`src/rtl/arcade_input_mapper.sv`:
```
// Arcade input front-end: PS/2 key latches + HPS joysticks -> per-player controls with
// SOCD cleaning, rotation remap and stretched coin. Optional autofire: INPUT_AUTOFIRE_EN.

module arcade_player_ctl #(
    parameter int          BUTTONS    = 2,
    parameter logic [15:0] COIN_PULSE = 16'd50000
) (
    input  logic               clk_sys,
    input  logic               rst,
    input  logic [3:0]         dir_i,
    input  logic [BUTTONS-1:0] btn_i,
    input  logic               start_i,
    input  logic               coin_i,
    input  logic [1:0]         rotate_i,
    input  logic [BUTTONS-1:0] fire_gate_i,
    output logic [3:0]         dir_o,
    output logic [BUTTONS-1:0] btn_o,
    output logic               start_o,
    output logic               coin_o
);
    typedef enum logic [1:0] {C_IDLE, C_PULSE, C_WAIT} coin_st_e;

    coin_st_e           st_q, st_d;
    logic [15:0]        cnt_q, cnt_d;
    logic               coin_q, coin_d, coin_prev_q;
    logic [3:0]         dir_q, dir_d, clean;
    logic [BUTTONS-1:0] btn_q;
    logic               start_q;

    // {U,D,L,R}: opposing pairs cancel before the rotation remap
    always_comb begin
        clean = dir_i;
        if (dir_i[3] && dir_i[2]) clean[3:2] = 2'b00;
        if (dir_i[1] && dir_i[0]) clean[1:0] = 2'b00;
        case (rotate_i)
            2'd1:    dir_d = {clean[1], clean[0], clean[2], clean[3]};
            2'd2:    dir_d = {clean[0], clean[1], clean[3], clean[2]};
            default: dir_d = clean;
        endcase
    end

    always_comb begin
        st_d   = st_q;
        cnt_d  = cnt_q;
        coin_d = coin_q;
        case (st_q)
            C_IDLE: begin
                if (coin_i && !coin_prev_q) begin
                    st_d   = C_PULSE;
                    cnt_d  = COIN_PULSE;
                    coin_d = 1'b1;
                end
            end
            C_PULSE: begin
                cnt_d = cnt_q - 16'd1;
                if (cnt_q == 16'd1) begin
                    coin_d = 1'b0;
                    st_d   = coin_i ? C_WAIT : C_IDLE;
                end
            end
            C_WAIT: begin
                if (!coin_i) st_d = C_IDLE;
            end
            default: st_d = C_IDLE;
        endcase
    end

    always_ff @(posedge clk_sys or posedge rst) begin
        if (rst) begin
            st_q        <= C_IDLE;
            cnt_q       <= '0;
            coin_q      <= 1'b0;
            coin_prev_q <= 1'b0;
            dir_q       <= '0;
            btn_q       <= '0;
            start_q     <= 1'b0;
        end else begin
            st_q        <= st_d;
            cnt_q       <= cnt_d;
            coin_q      <= coin_d;
            coin_prev_q <= coin_i;
            dir_q       <= dir_d;
            btn_q       <= btn_i & fire_gate_i;
            start_q     <= start_i;
        end
    end

    assign dir_o   = dir_q;
    assign btn_o   = btn_q;
    assign start_o = start_q;
    assign coin_o  = coin_q;
endmodule

module arcade_input_mapper #(
    parameter int          PLAYERS      = 2,
    parameter int          BUTTONS      = 2,
    parameter logic [15:0] COIN_PULSE   = 16'd50000,
    parameter logic [19:0] AUTOFIRE_DIV = 20'd400000
) (
    input  logic                         clk_sys,
    input  logic                         RESET,
    input  logic [10:0]                  ps2_key,
    input  logic [16*PLAYERS-1:0]        joy_in,
    input  logic [1:0]                   rotate,
    output logic [4*PLAYERS-1:0]         out_dir,
    output logic [BUTTONS*PLAYERS-1:0]   out_btn,
    output logic [PLAYERS-1:0]           out_start,
    output logic [PLAYERS-1:0]           out_coin,
    output logic                         out_test,
    input  logic [BUTTONS*PLAYERS-1:0]   autofire_en
);
    localparam int NK = 23;

    logic          armed_q, tog_q, test_q, key_ev;
    logic [8:0]    code;
    logic [NK-1:0] hit, kl_q, kl_d;
    logic [BUTTONS*PLAYERS-1:0] gate;

    assign code   = ps2_key[8:0];
    assign key_ev = armed_q && (ps2_key[10] != tog_q);

    // Latch slots: 0-3 P0 {R,L,D,U}, 4-7 P0 btn, 8-9 P0 start, 10 P0 coin,
    // 11-21 same layout for P1, 22 test. Arrows ignore the E0 prefix bit.
    always_comb begin
        hit = '0;
        case (code[7:0])
            8'h75:   hit[3] = 1'b1;
            8'h72:   hit[2] = 1'b1;
            8'h6B:   hit[1] = 1'b1;
            8'h74:   hit[0] = 1'b1;
            default: ;
        endcase
        case (code)
            9'h014: hit[4]  = 1'b1;
            9'h029: hit[5]  = 1'b1;
            9'h011: hit[6]  = 1'b1;
            9'h012: hit[7]  = 1'b1;
            9'h016: hit[8]  = 1'b1;
            9'h005: hit[9]  = 1'b1;
            9'h02E: hit[10] = 1'b1;
            9'h034: hit[11] = 1'b1;
            9'h023: hit[12] = 1'b1;
            9'h02B: hit[13] = 1'b1;
            9'h02D: hit[14] = 1'b1;
            9'h01C: hit[15] = 1'b1;
            9'h01B: hit[16] = 1'b1;
            9'h015: hit[17] = 1'b1;
            9'h01D: hit[18] = 1'b1;
            9'h01E: hit[19] = 1'b1;
            9'h006: hit[20] = 1'b1;
            9'h036: hit[21] = 1'b1;
            9'h02C: hit[22] = 1'b1;
            default: ;
        endcase
        kl_d = kl_q;
        if (key_ev) kl_d = (kl_q & ~hit) | (hit & {NK{ps2_key[9]}});
    end

    always_ff @(posedge clk_sys or posedge RESET) begin
        if (RESET) begin
            armed_q <= 1'b0;
            tog_q   <= 1'b0;
            kl_q    <= '0;
            test_q  <= 1'b0;
        end else begin
            armed_q <= 1'b1;
            tog_q   <= ps2_key[10];
            kl_q    <= kl_d;
            test_q  <= kl_q[22];
        end
    end

    assign out_test = test_q;

`ifdef INPUT_AUTOFIRE_EN
    logic [19:0] af_cnt_q;
    logic        af_phase_q;

    always_ff @(posedge clk_sys or posedge RESET) begin
        if (RESET) begin
            af_cnt_q   <= '0;
            af_phase_q <= 1'b1;
        end else if (af_cnt_q == AUTOFIRE_DIV - 20'd1) begin
            af_cnt_q   <= '0;
            af_phase_q <= ~af_phase_q;
        end else begin
            af_cnt_q   <= af_cnt_q + 20'd1;
        end
    end

    assign gate = ~autofire_en | {(BUTTONS*PLAYERS){af_phase_q}};
`else
    logic unused_af;
    assign unused_af = ^autofire_en;
    assign gate      = '1;
`endif

    logic unused_bits;
    assign unused_bits = ^{kl_q, joy_in};

    for (genvar p = 0; p < PLAYERS; p++) begin : g_pl
        logic [15:0]        j;
        logic [3:0]         kdir;
        logic [BUTTONS-1:0] kbtn;
        logic               kstart, kcoin;

        assign j = joy_in[16*p +: 16];
        if (p == 0) begin : g_k0
            assign kdir   = kl_q[3:0];
            assign kbtn   = kl_q[4 +: BUTTONS];
            assign kstart = kl_q[8] | kl_q[9];
            assign kcoin  = kl_q[10];
        end else if (p == 1) begin : g_k1
            assign kdir   = kl_q[14:11];
            assign kbtn   = kl_q[15 +: BUTTONS];
            assign kstart = kl_q[19] | kl_q[20];
            assign kcoin  = kl_q[21];
        end else begin : g_kn
            assign kdir   = '0;
            assign kbtn   = '0;
            assign kstart = 1'b0;
            assign kcoin  = 1'b0;
        end

        arcade_player_ctl #(.BUTTONS(BUTTONS), .COIN_PULSE(COIN_PULSE)) u_pl (
            .clk_sys     (clk_sys),
            .rst         (RESET),
            .dir_i       (kdir | j[3:0]),
            .btn_i       (kbtn | j[4 +: BUTTONS]),
            .start_i     (kstart | j[4+BUTTONS]),
            .coin_i      (kcoin | j[5+BUTTONS]),
            .rotate_i    (rotate),
            .fire_gate_i (gate[BUTTONS*p +: BUTTONS]),
            .dir_o       (out_dir[4*p +: 4]),
            .btn_o       (out_btn[BUTTONS*p +: BUTTONS]),
            .start_o     (out_start[p]),
            .coin_o      (out_coin[p])
        );
    end
endmodule

```
`config.mk`:
```
export PLATFORM = ihp-sg13g2
export DESIGN_NAME = arcade_input_mapper
export DESIGN_NICKNAME = d
export VERILOG_FILES = /design/src/rtl/arcade_input_mapper.sv
export SDC_FILE = /design/constraint.sdc
export NUM_CORES = 1
export LEC_CHECK = 0
export BUFFER_PORTS_ARGS = -buffer_cell sg13g2_buf_4
export CAP_MARGIN = 20
export CORE_MARGIN = 24
export CORE_UTILIZATION = 48
export CTS_CLUSTER_SIZE = 7
export DETAILED_ROUTE_END_ITERATION = 10
export PLACE_DENSITY = 0.71
export SYNTH_ARGS = -nofsm -noshare
export SYNTH_HDL_FRONTEND = slang
export SYNTH_SLANG_ARGS = --single-unit
```
`constraint.sdc`:
```
create_clock -name clk_sys -period 5.51 [get_ports clk_sys]
set_input_delay 1.102 -clock clk_sys [delete_from_list [all_inputs] [get_ports clk_sys]]
set_output_delay 1.102 -clock clk_sys [all_outputs]
set_load 0.01 [all_outputs]
```
**After elaboration in Yosys (flattened, before gate mapping)**

Cells that the tools add are included.

- Bits in registers: 80
- Bits in latches: 0
- Memory bits (writable): 0
- ROM bits: 0
- Input port bits: 51
- Output and inout port bits: 17
- Memories kept: 0

- $add $sub $neg: 2
- Multiply operators: 0
- Divide/modulo/power cells: 0
- Magnitude comparators: 0
- Eq/ne operators: 38
- Shifts and indexed selects: 0
- Muxes and demuxes: 49
- Bitwise operators: 14
- Reduce and logical (&&, ||, !) cells: 19

Operators by type and width:

| operator | number |
|---|---|
| equality test 9 x 5 -> 1 bit (second input constant) | 9 |
| equality test 9 x 6 -> 1 bit (second input constant) | 8 |
| one-hot mux 16 bit (2 select lines) | 2 |
| AND 23 bit | 2 |
| equality test 16 x 1 -> 1 bit (second input constant) | 2 |
| equality test 8 x 7 -> 1 bit (second input constant) | 4 |
| two-way mux 16 bit | 2 |
| subtractor 16 x 1 -> 16 bit (second input constant) | 2 |
| two-way mux 1 bit | 27 |
| two-way mux 2 bit | 12 |
| inverter 23 bit | 1 |
| bitwise OR 23 bit | 1 |
| equality test 9 x 3 -> 1 bit (second input constant) | 2 |
| one-hot mux 4 bit (2 select lines) | 2 |
| one-hot mux 2 bit (3 select lines) | 2 |
| AND reduction 3 bit | 4 |
| inequality test 2 x 1 -> 1 bit (second input constant) | 4 |
| bitwise OR 4 bit | 2 |
| logical AND 1 bit | 7 |
| equality test 2 x 1 -> 1 bit (second input constant) | 3 |
| equality test 2 bit (second input constant) | 3 |
| bitwise OR 1 bit | 6 |
| zero test 2 bit | 2 |
| inequality test 2 bit (second input constant) | 2 |
| 6 further kinds | 11 |

**Logic depth before layout (Yosys ltp)**

Gate-level depths: netlist of run 1.

- Depth in word-level cells: 5
- Depth in mapped cells: 7

**Modules after synthesis**

Synthesis of run 1 repeated with hierarchy kept, for this count alone.

- Cells, all modules: 397
- Area total of the unflattened synthesis: 6983.4 um2

Modules (own cells, without submodules):

| module | instances | cells each | area each (um2) | sequential area each (um2) |
|---|---|---|---|---|
| arcade_player_ctl at g_pl[1].u_pl | 1 | 148 | 2480.1 | 1322.7 |
| arcade_player_ctl at g_pl[0].u_pl | 1 | 142 | 2463.9 | 1322.7 |
| arcade_input_mapper | 1 | 107 | 2039.4 | 1077.8 |

**Worst setup path before layout of run 1**

OpenSTA, ideal clock, no wires.

- Path kind: in2reg
- Start: in ps2_key[10]
- End: reg kl_q[0]
- Arrival: 1809 ps
- Setup slack: 3578 ps
- Stages on the path: 5
- Buffers on the path: 1
- Cells stage by stage: xor2_1 -> nand3_1 -> buf_1 -> nor4_1 -> mux2_1

- Word-level cells in the longest chain between the ends: 2

Ends and longest elaborated chain:

| element | line | text |
|---|---|---|
| start: declaration | 102 | `input logic [10:0] ps2_key,` |
| inequality test 1 bit | 120 | `assign key_ev = armed_q && (ps2_key[10] != tog_q);` |
| logical AND 1 bit | 120 |  |
| end signal: assignment | 168 | `kl_q <= kl_d;` |
| end: declaration | 116 | `logic [NK-1:0] hit, kl_q, kl_d;` |

Every way passes these cells.
A chain may end at the register's enable or synchronous reset.

**Worst setup path in the final report of run 1**

- Start: in joy_in[7]
- End: reg g_pl[0].u_pl.cnt_q[11]

- Word-level cells in the longest chain between the ends: 4

Ends and longest elaborated chain:

| element | line | text |
|---|---|---|
| start: declaration | 103 | `input logic [16*PLAYERS-1:0] joy_in,` |
| bitwise OR 1 bit | 231 | `.coin_i (kcoin \| j[5+BUTTONS]),` |
| named net g_pl[0].u_pl.coin_i | 13 | `input logic coin_i,` |
| logical AND 1 bit | 48 | `if (coin_i && !coin_prev_q) begin` |
| inequality test 2 x 1 -> 1 bit (no source line) | -- |  |
| AND reduction 2 bit (no source line) | -- |  |
| end signal: assignment | 79 | `cnt_q <= cnt_d;` |
| end: declaration | 24 | `logic [15:0] cnt_q, cnt_d;` |

The timed path passes the listed nets, and every way through them passes these cells.

==> results of run 1 <==
==> worst max-delay path: cells and delay by family <==
kind,cells,cell delay (ns)
simple gates,1,0.14
compound gates,3,0.48
buf+inv,3,0.38
==> synthesized netlist by cell type, drive strengths merged <==
master / instances / share of area [%]
a21o: 5 / 0.94
o21ai: 23 / 3.1
nor4: 16 / 2.9
nand3: 16 / 2.1
mux2: 45 / 12
or3: 6 / 1.2
nor2b: 15 / 2.0
nand2b: 16 / 2.1
tiehi: 1 / 0.11
nand3b: 7 / 1.3
nor2: 26 / 2.8
a22oi: 2 / 0.32
dfrbpq: 76 / 55
or4: 3 / 0.64
nand4: 6 / 0.97
and2: 2 / 0.27
or2: 6 / 0.80
a21oi: 10 / 1.3
buf: 16 / 1.7
nand2: 30 / 3.2
inv: 13 / 1.0
xor2: 1 / 0.21
and3: 1 / 0.19
nor3: 27 / 3.6
==> cells by family (layout without fill, tap and decap cells) <==
family                    Yosys count  after routing  share of synthesized area (%)
muxes                              45             45                           12.1
and+or+nand+nor                   177            177                           24.2
DFF                                76             76                           55.0
other                               1              1                          0.107
buffers and inverters              29            101                           2.76
xor gates and xnor gates            1              1                          0.214
AOI/OAI and AO/OA                  40             40                           5.68
==> routing by layer <==
metal / vias up / routed length [µm]
Metal5: - / 0
Metal4: 0 / 207
Metal3: 41 / 4900
Metal2: 1223 / 5920
Metal1: 1501 / -
==> registers in the layout, indices dropped and copies added (netlist names), 2 cells and up <==
register	count
g_pl.u_pl.btn_o	4
g_pl.u_pl.cnt_q	32
g_pl.u_pl.coin_o	2
g_pl.u_pl.coin_prev_q	2
g_pl.u_pl.dir_o	8
g_pl.u_pl.st_q	4
g_pl.u_pl.start_o	2
kl_q	19
==> cell type report <==
cell class,count,share of cell area [%]
Sequential cell,76,47.2
Multi-Input combinational cell,263,36.1
Timing Repair Buffer,67,10.5
Clock buffer,17,4.97
Inverter,13,0.897
Clock inverter,4,0.276
Tie cell,1,0.0920
==> metrics by stage <==
stage	power, µW	setup WS, ns	utilization [%]	hold slack [ns]	std cells
final	1460	3.62	58.7	0.207	441
after global routing	1520	3.54	58.7	0.215	441
after CTS	1470	3.62	58.7	0.210	441
after detailed placement	1110	3.29	55.6	0.201	420
after global placement	1100	3.32	55.6	0.195	420
after floorplan	1040	2.88	-	0.193	369
==> power groups by stage <==
stage / sequential (µW) / combinational [µW] / clock (µW)
finish: 911 / 190 / 362
global route: 919 / 215 / 389
CTS: 910 / 191 / 370
detailed placement: 916 / 189 / 0
global placement: 914 / 184 / 0
floorplan: 905 / 139 / 0
==> how the worst max path moves through the flow <==
stage | start | to | slack [ns] | cells past startpoint
finish | joy_in[7] | g_pl[0].u_pl.cnt_q[11] | 3.62 | 7
global route | joy_in[7] | g_pl[0].u_pl.cnt_q[11] | 3.54 | 7
CTS | RESET | kl_q[0] | 3.62 | 5
detailed placement | RESET | kl_q[1] | 3.29 | 5
global placement | RESET | kl_q[1] | 3.32 | 5
floorplan | RESET | armed_q | 2.88 | 1
==> metrics.yaml, run 1 <==
crit_fanout: 8
cts_resized: 0
yosysSeqAreaShare_pct: 55.0
slew_violations: 0
violations: "fanout limit"
clock_latency_ns: 0.33
htree_num_levels: 4
critical_path.slowest_cell: "a21oi_1"
switching_share_pct: 19.9
gr-usage-all-layers_pct: 5.55
seq_area_mm2: 0.00372
cp.required_ns: 5.72
synth.net_count: 420
ys.warnings.count: 1
layout_common_cells: "76 x dfrbpq_1, 48 x buf_4, 45 x mux2_1, 30 x nand2_1, 27 x nor3_1"
yosys.cell_types.count: 26
leakagePower_uw: 0.402
combPwrFrac_pct: 13.0
vdd_ir_drop_max_uv: 1220
antenna_left: 0
hpwl_um: 8540
p_clk_share_pct: 24.7
ys_ff_latch: 76
end_kind: "flip-flop"
p_int_uw: 1170
arrival_ns: 2.10
grt_max_degree: 17
status: "finished, violations left"
n_antenna_cell: 0
die-area_mm2: 0.0278
reg2reg_depth: 5
timing.rr.start: "g_pl[1].u_pl.st_q[0]"
rr_endpoint: "g_pl[1].u_pl.cnt_q[15]"
viasPerCell: 6.27
fmax_mhz: 529
cts_tree: "built"
row_count: 30
antenna_found_initial: 0
multi_input_area_mm2: 0.00285
maxCapViolCount: 0
fillCellCount: 678
port_buffers: 47
avgSynthCellArea_um2: 18.3
rsz0062_at_grt: "false"
grtUsagemetal4_pct: 0.111
busiest_layer: "Metal2"
startpoint_type: "primary input"
final_common_cell: "dfrbpq_1"
hold_path_depth: 0
hold_buffers: 0
core_mm2: 0.0134
switchingPower_uw: 290
gr-usage-metal2_pct: 13.5
cpMostUsedCell: "a21o_1"
crit_type: "in2reg"
fin_nets: 490
drv_fanout: 1
root_buffer: "buf_4"
post_dp_cell_area_mm2: 0.00748
grt_pass1_vias: 2922
tapCellCount: 0
seqPwrFrac_pct: 62.3
clock_skew_ns: 0.00583
overflow: 0
power.density_cell_area_mw_per_mm2: 185
regToRegSetupSlack_ns: 4.14
fin_setup_tns_ns: 0
syn_inst: 369
worst_pin_slew_ns: 0.328
hold_path_end: "out_test"
relSlewSlack_pct: 86.9
cp_cell_sequence: "buf_4, nor2_1, inv_1, a21oi_1, buf_1, a21o_1, a21o_1"
max_stage_delay_ns: 0.27
drt_iter0_markers: 135
dieWidth_um: 167
routed_wl_um: 11000
final_area_mm2: 0.00789
hp-start: "kl_q[22]"
hold_class: "reg2reg"
cts.reportedPaths.clkPinSlew_ns: 0.03
drive_gt1_share_pct: 15.2
routabilityCongestion: 0.503
dr.pass1.iters: 4
cts_buffers: 17
clockBufferDepth: 2
setup_viol: 0
post-route-min-period_ns: 1.89
cts.sinks: 76
ios: 68
drcViolationCount: 0
fin_crit_sh_pct: 34.3
hold_violations: 0
via_count: 2765
postCtsSetupBuffers: 0
synth_area_mm2: 0.00677
syn_to_final_growth_pct: 16.6
use_metal3_pct: 9.07
die_h_um: 167
grt_first_pass_wirelength_um: 18000
initial_core_util_pct: 50.3
avgRoutedWirePerCell_um: 25.0
No activity file was read; power rests on OpenSTA's default activity.
==> run 2: changes to the inputs <==
--- a/config.mk
+++ b/config.mk
@@ -5,13 +5,14 @@
 export SDC_FILE = /design/constraint.sdc
 export NUM_CORES = 1
 export LEC_CHECK = 0
+export ABC_AREA = 1
 export BUFFER_PORTS_ARGS = -buffer_cell sg13g2_buf_4
 export CAP_MARGIN = 20
 export CORE_MARGIN = 24
 export CORE_UTILIZATION = 48
 export CTS_CLUSTER_SIZE = 7
 export DETAILED_ROUTE_END_ITERATION = 10
-export PLACE_DENSITY = 0.71
+export PLACE_DENSITY = 0.74
 export SYNTH_ARGS = -nofsm -noshare
 export SYNTH_HDL_FRONTEND = slang
 export SYNTH_SLANG_ARGS = --single-unit
==> constraint.sdc (replaced) <==
create_clock -name clk_sys -period 1.5 [get_ports clk_sys]
set_input_delay 0.3 -clock clk_sys [delete_from_list [all_inputs] [get_ports clk_sys]]
set_output_delay 0.3 -clock clk_sys [all_outputs]
set_load 0.01 [all_outputs]
==> run 2 against run 1 <==
Compared with the run above: the run still ends with fanout limit unresolved; cell count up 24%; cell area up 2.5%; sequential power rose to 3.3 times the previous value; synthesized area up 1.6%; critical path type is now reg2reg; largest cell class unchanged; largest power group unchanged; highest routed layer unchanged.
==> metrics.yaml, run 2 <==
drt_iter0_markers: 245  # +81%
clock_skew_ns: 0.00598  # +0.000152 ns
maxCapViolCount: 0  # unchanged
clockBufferDepth: 2  # unchanged
p_int_uw: 3970  # +240%
cts_tree: "built"
routed_wl_um: 11500  # +4.6%
tapCellCount: 0  # unchanged
avgSynthCellArea_um2: 14.9  # -19%
yosys-top-cells-count: "94 x nand2_1, 76 x dfrbpq_1, 53 x nor2_1"
grt_pass1_vias: 3230  # +11%
power.density_cell_area_mw_per_mm2: 599  # +220%
cts.sinks: 76  # unchanged
cts_resized: 0  # unchanged
largest_register_ffs: 32  # unchanged
max_stage_delay_ns: 0.24  # -0.03 ns
crit_type: "reg2reg"
port_buffers: 47  # unchanged
synth_compound_area_share_pct: 7.84  # +2.2 points
critPathBufInv: 2  # -1
synth_area_mm2: 0.00688  # +1.6%
critical_path.slowest_cell: "dfrbpq_1"
cts_buffers: 17  # unchanged
row_count: 31  # +3.3%
cp_cell_sequence: "inv_1, nor2_2, inv_1, o21ai_1, nand2_1, o21ai_1"
drv_fanout: 1  # unchanged
yosysSeqAreaShare_pct: 54.1  # -0.87 points
avgRoutedWirePerCell_um: 21.2  # -15%
synthSimpleGateAreaFrac_pct: 33.0  # +8.9 points
routabilityCongestion: 0.509  # +1.1%
gr-usage-all-layers_pct: 5.81  # +0.26 points
ios: 68  # unchanged
syn_inst: 462  # +25%
combPwrFrac_pct: 10.4  # -2.6 points
synth-xor-area-share_pct: 0  # -0.21 points
regMostFlops: "g_pl.u_pl.cnt_q"
fin_nets: 594  # +21%
postCtsSetupBuffers: 0  # unchanged
violations: "fanout limit"
antenna_found_initial: 0  # unchanged
yosysTopAreaCellShare_pct: 54.1  # -0.87 points
leakagePower_uw: 0.414  # +3.0%
dp_cells: 524  # +25%
grt_max_degree: 17  # unchanged
crit_fanout: 7  # -1
core_mm2: 0.0140  # +4.2%
dr.pass1.iters: 4  # unchanged
switching_share_pct: 18.1  # -1.7 points
synth_comb_area_leader: "simple AND/OR/NAND/NOR gates"
layout_common_cells: "94 x nand2_1, 76 x dfrbpq_1, 53 x inv_1, 53 x nor2_1, 48 x buf_4"
die_h_um: 168  # +0.57%
dieWidth_um: 168  # +0.57%
slew_violations: 0  # unchanged
fin_cells: 545  # +24%
clock_latency_ns: 0.33  # about the same
yosys.cell_types.count: 26  # unchanged
hold_violations: 0  # unchanged
worst_pin_slew_ns: 0.305  # -0.0231 ns
root_buffer: "buf_4"
ys.warnings.count: 1  # unchanged
synth_flop_cell: "dfrbpq_1"
fin_setup_tns_ns: 0  # unchanged
arrival_ns: 1.32  # -0.78 ns
hpwl_um: 9170  # +7.4%
synth_mux_area_share_pct: 0  # -12 points
relSlewSlack_pct: 87.9  # +0.92 points
via_count: 3127  # +13%
syn_to_final_growth_pct: 17.6
rsz0062_at_grt: "false"
final_common_cell: "nand2_1"
antenna_left: 0  # unchanged
startpoint_type: "flip-flop"
switchingPower_uw: 877  # +200%
post-route-min-period_ns: 1.12
drcViolationCount: 0  # unchanged
ys_ff_latch: 76  # unchanged
fillCellCount: 773  # +14%
vdd_ir_drop_max_uv: 8580  # +600%
cts.reportedPaths.clkPinSlew_ns: 0.03  # about the same
hold_class: "in2reg"
p_clk_share_pct: 27.3  # +2.6 points
hold_buffers: 0  # unchanged
initial_core_util_pct: 49.1  # -1.2 points
grt_first_pass_wirelength_um: 19400  # +7.4%
drive_gt1_share_pct: 17.2  # +2.1 points
viasPerCell: 5.74  # -8.5%
setup_viol: 0  # unchanged
fmax_mhz: 892
n_antenna_cell: 0  # unchanged
end_kind: "flip-flop"
yosys.area.top_type: "dfrbpq_1"
synth_area_leaders: "dfrbpq_1 54%, nand2_1 9.9%, nor2_1 5.6%"
critPathTopFamily: "buffers and inverters"
fin_crit_sh_pct: 74.8
cp.required_ns: 1.70  # -4.02 ns
overflow: 0  # unchanged
synth.net_count: 513  # +22%
seqPwrFrac_pct: 62.3  # about the same
status: "finished, violations left"
htree_num_levels: 4  # unchanged
yosysMostFrequentCell: "nand2_1"
die-area_mm2: 0.0281  # +1.1%
run 2: cell types whose count changed in the layout (fill, tap and decap cells not counted), moves of 6 or more:
cell	previous run	this run
inv_1	17	53
nor2_2	0	13
mux2_1	45	0
nor3_1	27	15
nand2b_1	16	10
nor2_1	26	53
nand3_1	16	39
nand2_1	30	94
a21oi_1	10	23
nor4_1	14	2
o21ai_1	23	31
run 2: logic make-up after synthesis:
logic type             Yosys count
buffers and inverters           59
other                            1
AOI/OAI and AO/OA               58
and+or+nand+nor                268
DFF                             76
run 2: layout make-up:
cell class | instances | area, µm² | share of cell area, %
multi-input combinational | 326 | 2810 | 34.7
clock inverter | 4 | 21.8 | 0.269
timing repair buffer | 68 | 838 | 10.4
clock buffer | 17 | 392 | 4.85
sequential | 76 | 3720 | 46.0
inverter | 53 | 296 | 3.66
tie | 1 | 7.26 | 0.0897
run 2: power by group through the flow:
stage	clock network [µW]	registers (µW)	logic (µW)
5_1_grt	1430	3040	576
6_report	1320	3020	505
4_1_cts	1350	3020	509
2_1_floorplan	0	3030	339
3_3_place_gp	0	3040	487
3_5_place_dp	0	3050	506
run 2: through the flow:
| step | area, µm² | utilization, % | setup slack (ns) | total power, µW | hold slack [ns] |
|---|---|---|---|---|---|
| 2_1_floorplan | 6880 | - | 0.331 | 3370 | 0.194 |
| 3_3_place_gp | 7670 | 54.8 | 0.332 | 3530 | 0.202 |
| 3_5_place_dp | 7670 | 54.8 | 0.268 | 3550 | 0.202 |
| 4_1_cts | 8090 | 57.7 | 0.384 | 4880 | 0.0535 |
| 5_1_grt | 8090 | 57.7 | 0.221 | 5040 | 0.0357 |
| 6_report | 8090 | 57.7 | 0.379 | 4850 | 0.0671 |
run 2: worst paths after layout:
| kind | start | to | slack (ns) | cells after the start |
|---|---|---|---|---|
| hold / removal | ps2_key[10] | tog_q | 0.07 | 1 |
| hold reg to reg | kl_q[22] | out_test | 0.21 | 0 |
| max in group asynchronous | RESET | g_pl[1].u_pl.cnt_q[9] | 0.84 | 4 |
| min in group asynchronous | RESET | g_pl[0].u_pl.btn_o[1] | 0.20 | 2 |
| setup / recovery | g_pl[0].u_pl.st_q[0] | g_pl[0].u_pl.cnt_q[10] | 0.38 | 6 |
| setup reg to reg | g_pl[0].u_pl.st_q[0] | g_pl[0].u_pl.cnt_q[10] | 0.38 | 6 |
run 2: worst reg2reg max path: cells and delay by family, from the launching register on:
family	cells	stage delay (ns)
AO/OA/AOI/OAI	2	0.21
buffers and inverters	2	0.30
flip-flops	1	0.24
AND/OR/NAND/NOR	2	0.24
run 2: layer usage:
| metal | track usage, % | vias up | routed length [µm] |
|---|---|---|---|
| Metal5 | 0 | - | 0 |
| Metal4 | 0 | 0 | 216 |
| Metal3 | 8.96 | 50 | 4810 |
| Metal2 | 15.0 | 1367 | 6510 |
| Metal1 | - | 1710 | - |
==> run 3: changes to the inputs <==
==> constraint.sdc (replaced) <==
create_clock -name clk_sys -period 0.95 [get_ports clk_sys]
set_input_delay 0.19 -clock clk_sys [delete_from_list [all_inputs] [get_ports clk_sys]]
set_output_delay 0.19 -clock clk_sys [all_outputs]
set_load 0.01 [all_outputs]
==> run 3 against run 2 <==
Compared with the run above: the flow finishes with violations (fanout limit, setup timing); global-route usage is 0.54 points higher; highest routed layer unchanged; flip-flop and latch count stayed put; total power is 64% higher; largest cell class unchanged; combinational power is 110% higher.
==> metrics.yaml, run 3 (synthesis gave the netlist of run 2 again) <==
status: "finished, violations left"
violations: "fanout limit, setup timing"
core_mm2: 0.0140  # unchanged
rsz0062_at_grt: "true"
regToRegSetupSlack_ns: -0.02  # -0.40 ns
switching_share_pct: 18.8  # +0.69 points
max_stage_delay_ns: 0.19  # -0.05 ns
root_buffer: "buf_4"
worst_pin_slew_ns: 0.327  # +0.0224 ns
clock_latency_ns: 0.33  # about the same
cts.reportedPaths.clkPinSlew_ns: 0.03  # about the same
fillCellCount: 713  # -7.8%
final_common_cell: "nand2_1"
n_antenna_cell: 0  # unchanged
die_h_um: 168  # unchanged
drt_iter0_markers: 239  # -2.4%
antenna_left: 0  # unchanged
maxCapViolCount: 0  # unchanged
p_int_uw: 6450  # +62%
seqPwrFrac_pct: 60.1  # -2.2 points
rr_endpoint: "g_pl[0].u_pl.cnt_q[15]"
timing.rr.start: "g_pl[0].u_pl.cnt_q[4]"
avgRoutedWirePerCell_um: 20.7  # -2.1%
arrival_ns: 1.18  # -0.14 ns
grtUsagemetal4_pct: 0  # unchanged
crit_cells: 7  # +1
combPwrFrac_pct: 13.5  # +3.1 points
gr-usage-metal2_pct: 16.5  # +1.6 points
use_metal3_pct: 9.63  # +0.68 points
drcViolationCount: 0  # unchanged
die-area_mm2: 0.0281  # unchanged
cts_buffers: 17  # unchanged
grt_max_degree: 17  # unchanged
regMostFlops: "g_pl.u_pl.cnt_q"
crit_fanout: 4  # -3
clock_skew_ns: 0.00532  # -0.000658 ns
dp_cells: 592  # +13%
busiest_layer: "Metal2"
crit_path_start: "g_pl[0].u_pl.cnt_q[4]"
cp_cell_sequence: "nor2_2, nand2b_2, nor2_2, nand3_1, nand2b_1, nand2_1, nand2_1"
via_count: 3521  # +13%
drive_gt1_share_pct: 27.6  # +10 points
pre_cts_slack_ns: -0.0988  # -0.367 ns
routabilityCongestion: 0.508  # -0.14%
initial_core_util_pct: 49.1  # unchanged
tapCellCount: 0  # unchanged
largest_register_ffs: 32  # unchanged
grt_pass1_vias: 3525  # +9.1%
ios: 68  # unchanged
fin_ws_ns: -0.0193  # -0.398 ns
htree_num_levels: 4  # unchanged
syn_to_final_growth_pct: 33.2
clockBufferDepth: 2  # unchanged
power.density_cell_area_mw_per_mm2: 866  # +45%
hold_path_depth: 2  # +1
critPathTopFamily: "simple AND/OR/NAND/NOR gates"
cts.sinks: 76  # unchanged
hold_violations: 0  # unchanged
port_buffers: 47  # unchanged
layout_common_cells: "81 x nand2_1, 80 x buf_1, 64 x dfrbpq_1, 51 x buf_4, 49 x inv_1"
cts_tree: "built"
gr-usage-all-layers_pct: 6.35  # +0.54 points
startpoint_type: "flip-flop"
fmax_mhz: 1030  # +16%
fin_nets: 680  # +14%
routed_wl_um: 13100  # +13%
viasPerCell: 5.58  # -2.7%
p_clk_share_pct: 26.5  # -0.8 points
slew_violations: 0  # unchanged
fin_crit_sh_pct: 102  # +27 points
grt_first_pass_wirelength_um: 20900  # +7.9%
critPathBufInv: 0  # -2
cp-endpoint: "g_pl[0].u_pl.cnt_q[15]"
drv_fanout: 1  # unchanged
row_count: 31  # unchanged
relSlewSlack_pct: 87.0  # -0.89 points
critical_path.slowest_cell: "dfrbpq_2"
leakagePower_uw: 0.364  # -12%
hold_class: "in2reg"
fin_cells: 631  # +16%
end_kind: "flip-flop"
hpwl_um: 9910  # +8.1%
post-route-min-period_ns: 0.969  # -0.152 ns
dr.pass1.iters: 4  # unchanged
vdd_ir_drop_max_uv: 13900  # +62%
setup_viol: 4  # +4
crit_type: "reg2reg"
antenna_found_initial: 0  # unchanged
p_total_uw: 7940  # +64%
overflow: 0  # unchanged
fin_util_pct: 65.4  # +7.7 points
cp.required_ns: 1.17  # -0.53 ns
reg2reg_depth: 7  # +1
dieWidth_um: 168  # unchanged
switchingPower_uw: 1490  # +70%
[run 3: changes by cell type in the layout (fill, tap and decap cells not counted), moves of 4 or more]
| cell | before | now |
|---|---|---|
| buf_1 | 19 | 80 |
| buf_2 | 2 | 13 |
| buf_8 | 16 | 25 |
| dfrbpq_1 | 76 | 64 |
| dfrbpq_2 | 0 | 12 |
| inv_1 | 53 | 49 |
| nand2_1 | 94 | 81 |
| nand2_2 | 3 | 16 |
| nor2_1 | 53 | 40 |
| nor2_2 | 13 | 26 |
| nor3_1 | 15 | 4 |
| nor3_2 | 1 | 12 |
[run 3: worst reg2reg max path: cells and delay by family, from the launching register on]
family	cells	stage delay, ns
flip-flops	1	0.19
AND/OR/NAND/NOR	7	0.68
[run 3: worst min path at each step]
stage | start | endpoint
floorplan | kl_q[22] | out_test
global placement | kl_q[22] | out_test
detailed placement | kl_q[22] | out_test
CTS | joy_in[5] | g_pl[0].u_pl.btn_o[1]
global route | joy_in[21] | g_pl[1].u_pl.btn_o[1]
finish | joy_in[21] | g_pl[1].u_pl.btn_o[1]
[run 3: cell type report]
class,count,area [µm²],share of cell area [%]
clock inverters,4,21.8,0.238
repair buffers,154,1670,18.2
multi-input cells,326,3010,32.9
inverters,53,318,3.47
clock buffers,17,392,4.28
flip-flops and latches,76,3740,40.9
tie cells,1,7.26,0.0792
[run 3: through the flow]
step           TNS, ns  area (µm²)  hold slack, ns
2_1_floorplan        0        6880           0.194
3_3_place_gp    -0.756        8280           0.202
3_5_place_dp     -1.47        8280           0.201
4_1_cts              0        8770          0.0232
5_1_grt          -1.75        9160          0.0158
6_report       -0.0511        9160          0.0397
[run 3: repair_timing]
action                                 4_1_cts  5_1_grt
setup endpoints to repair                   11       50
gates resized for setup                      6       67
pin swaps                                    2       29
endpoints found under the hold margin        1        1
setup buffers                                5       13
hold buffers                                 1        1
[run 3: metal layers]
metal / part of all wire (%) / routed length [µm] / vias to the layer above
Metal5: 0 / 0 / -
Metal4: 2.7 / 359 / 0
Metal3: 41 / 5330 / 73
Metal2: 57 / 7390 / 1554
Metal1: - / - / 1894
[run 3: power by group through the flow]
stage,registers [µW],logic [µW],clock network [µW]
CTS,4760,1020,2150
floorplan,4780,535,0
global route,4790,1210,2270
detailed placement,4790,991,0
global placement,4780,950,0
finish,4770,1070,2100
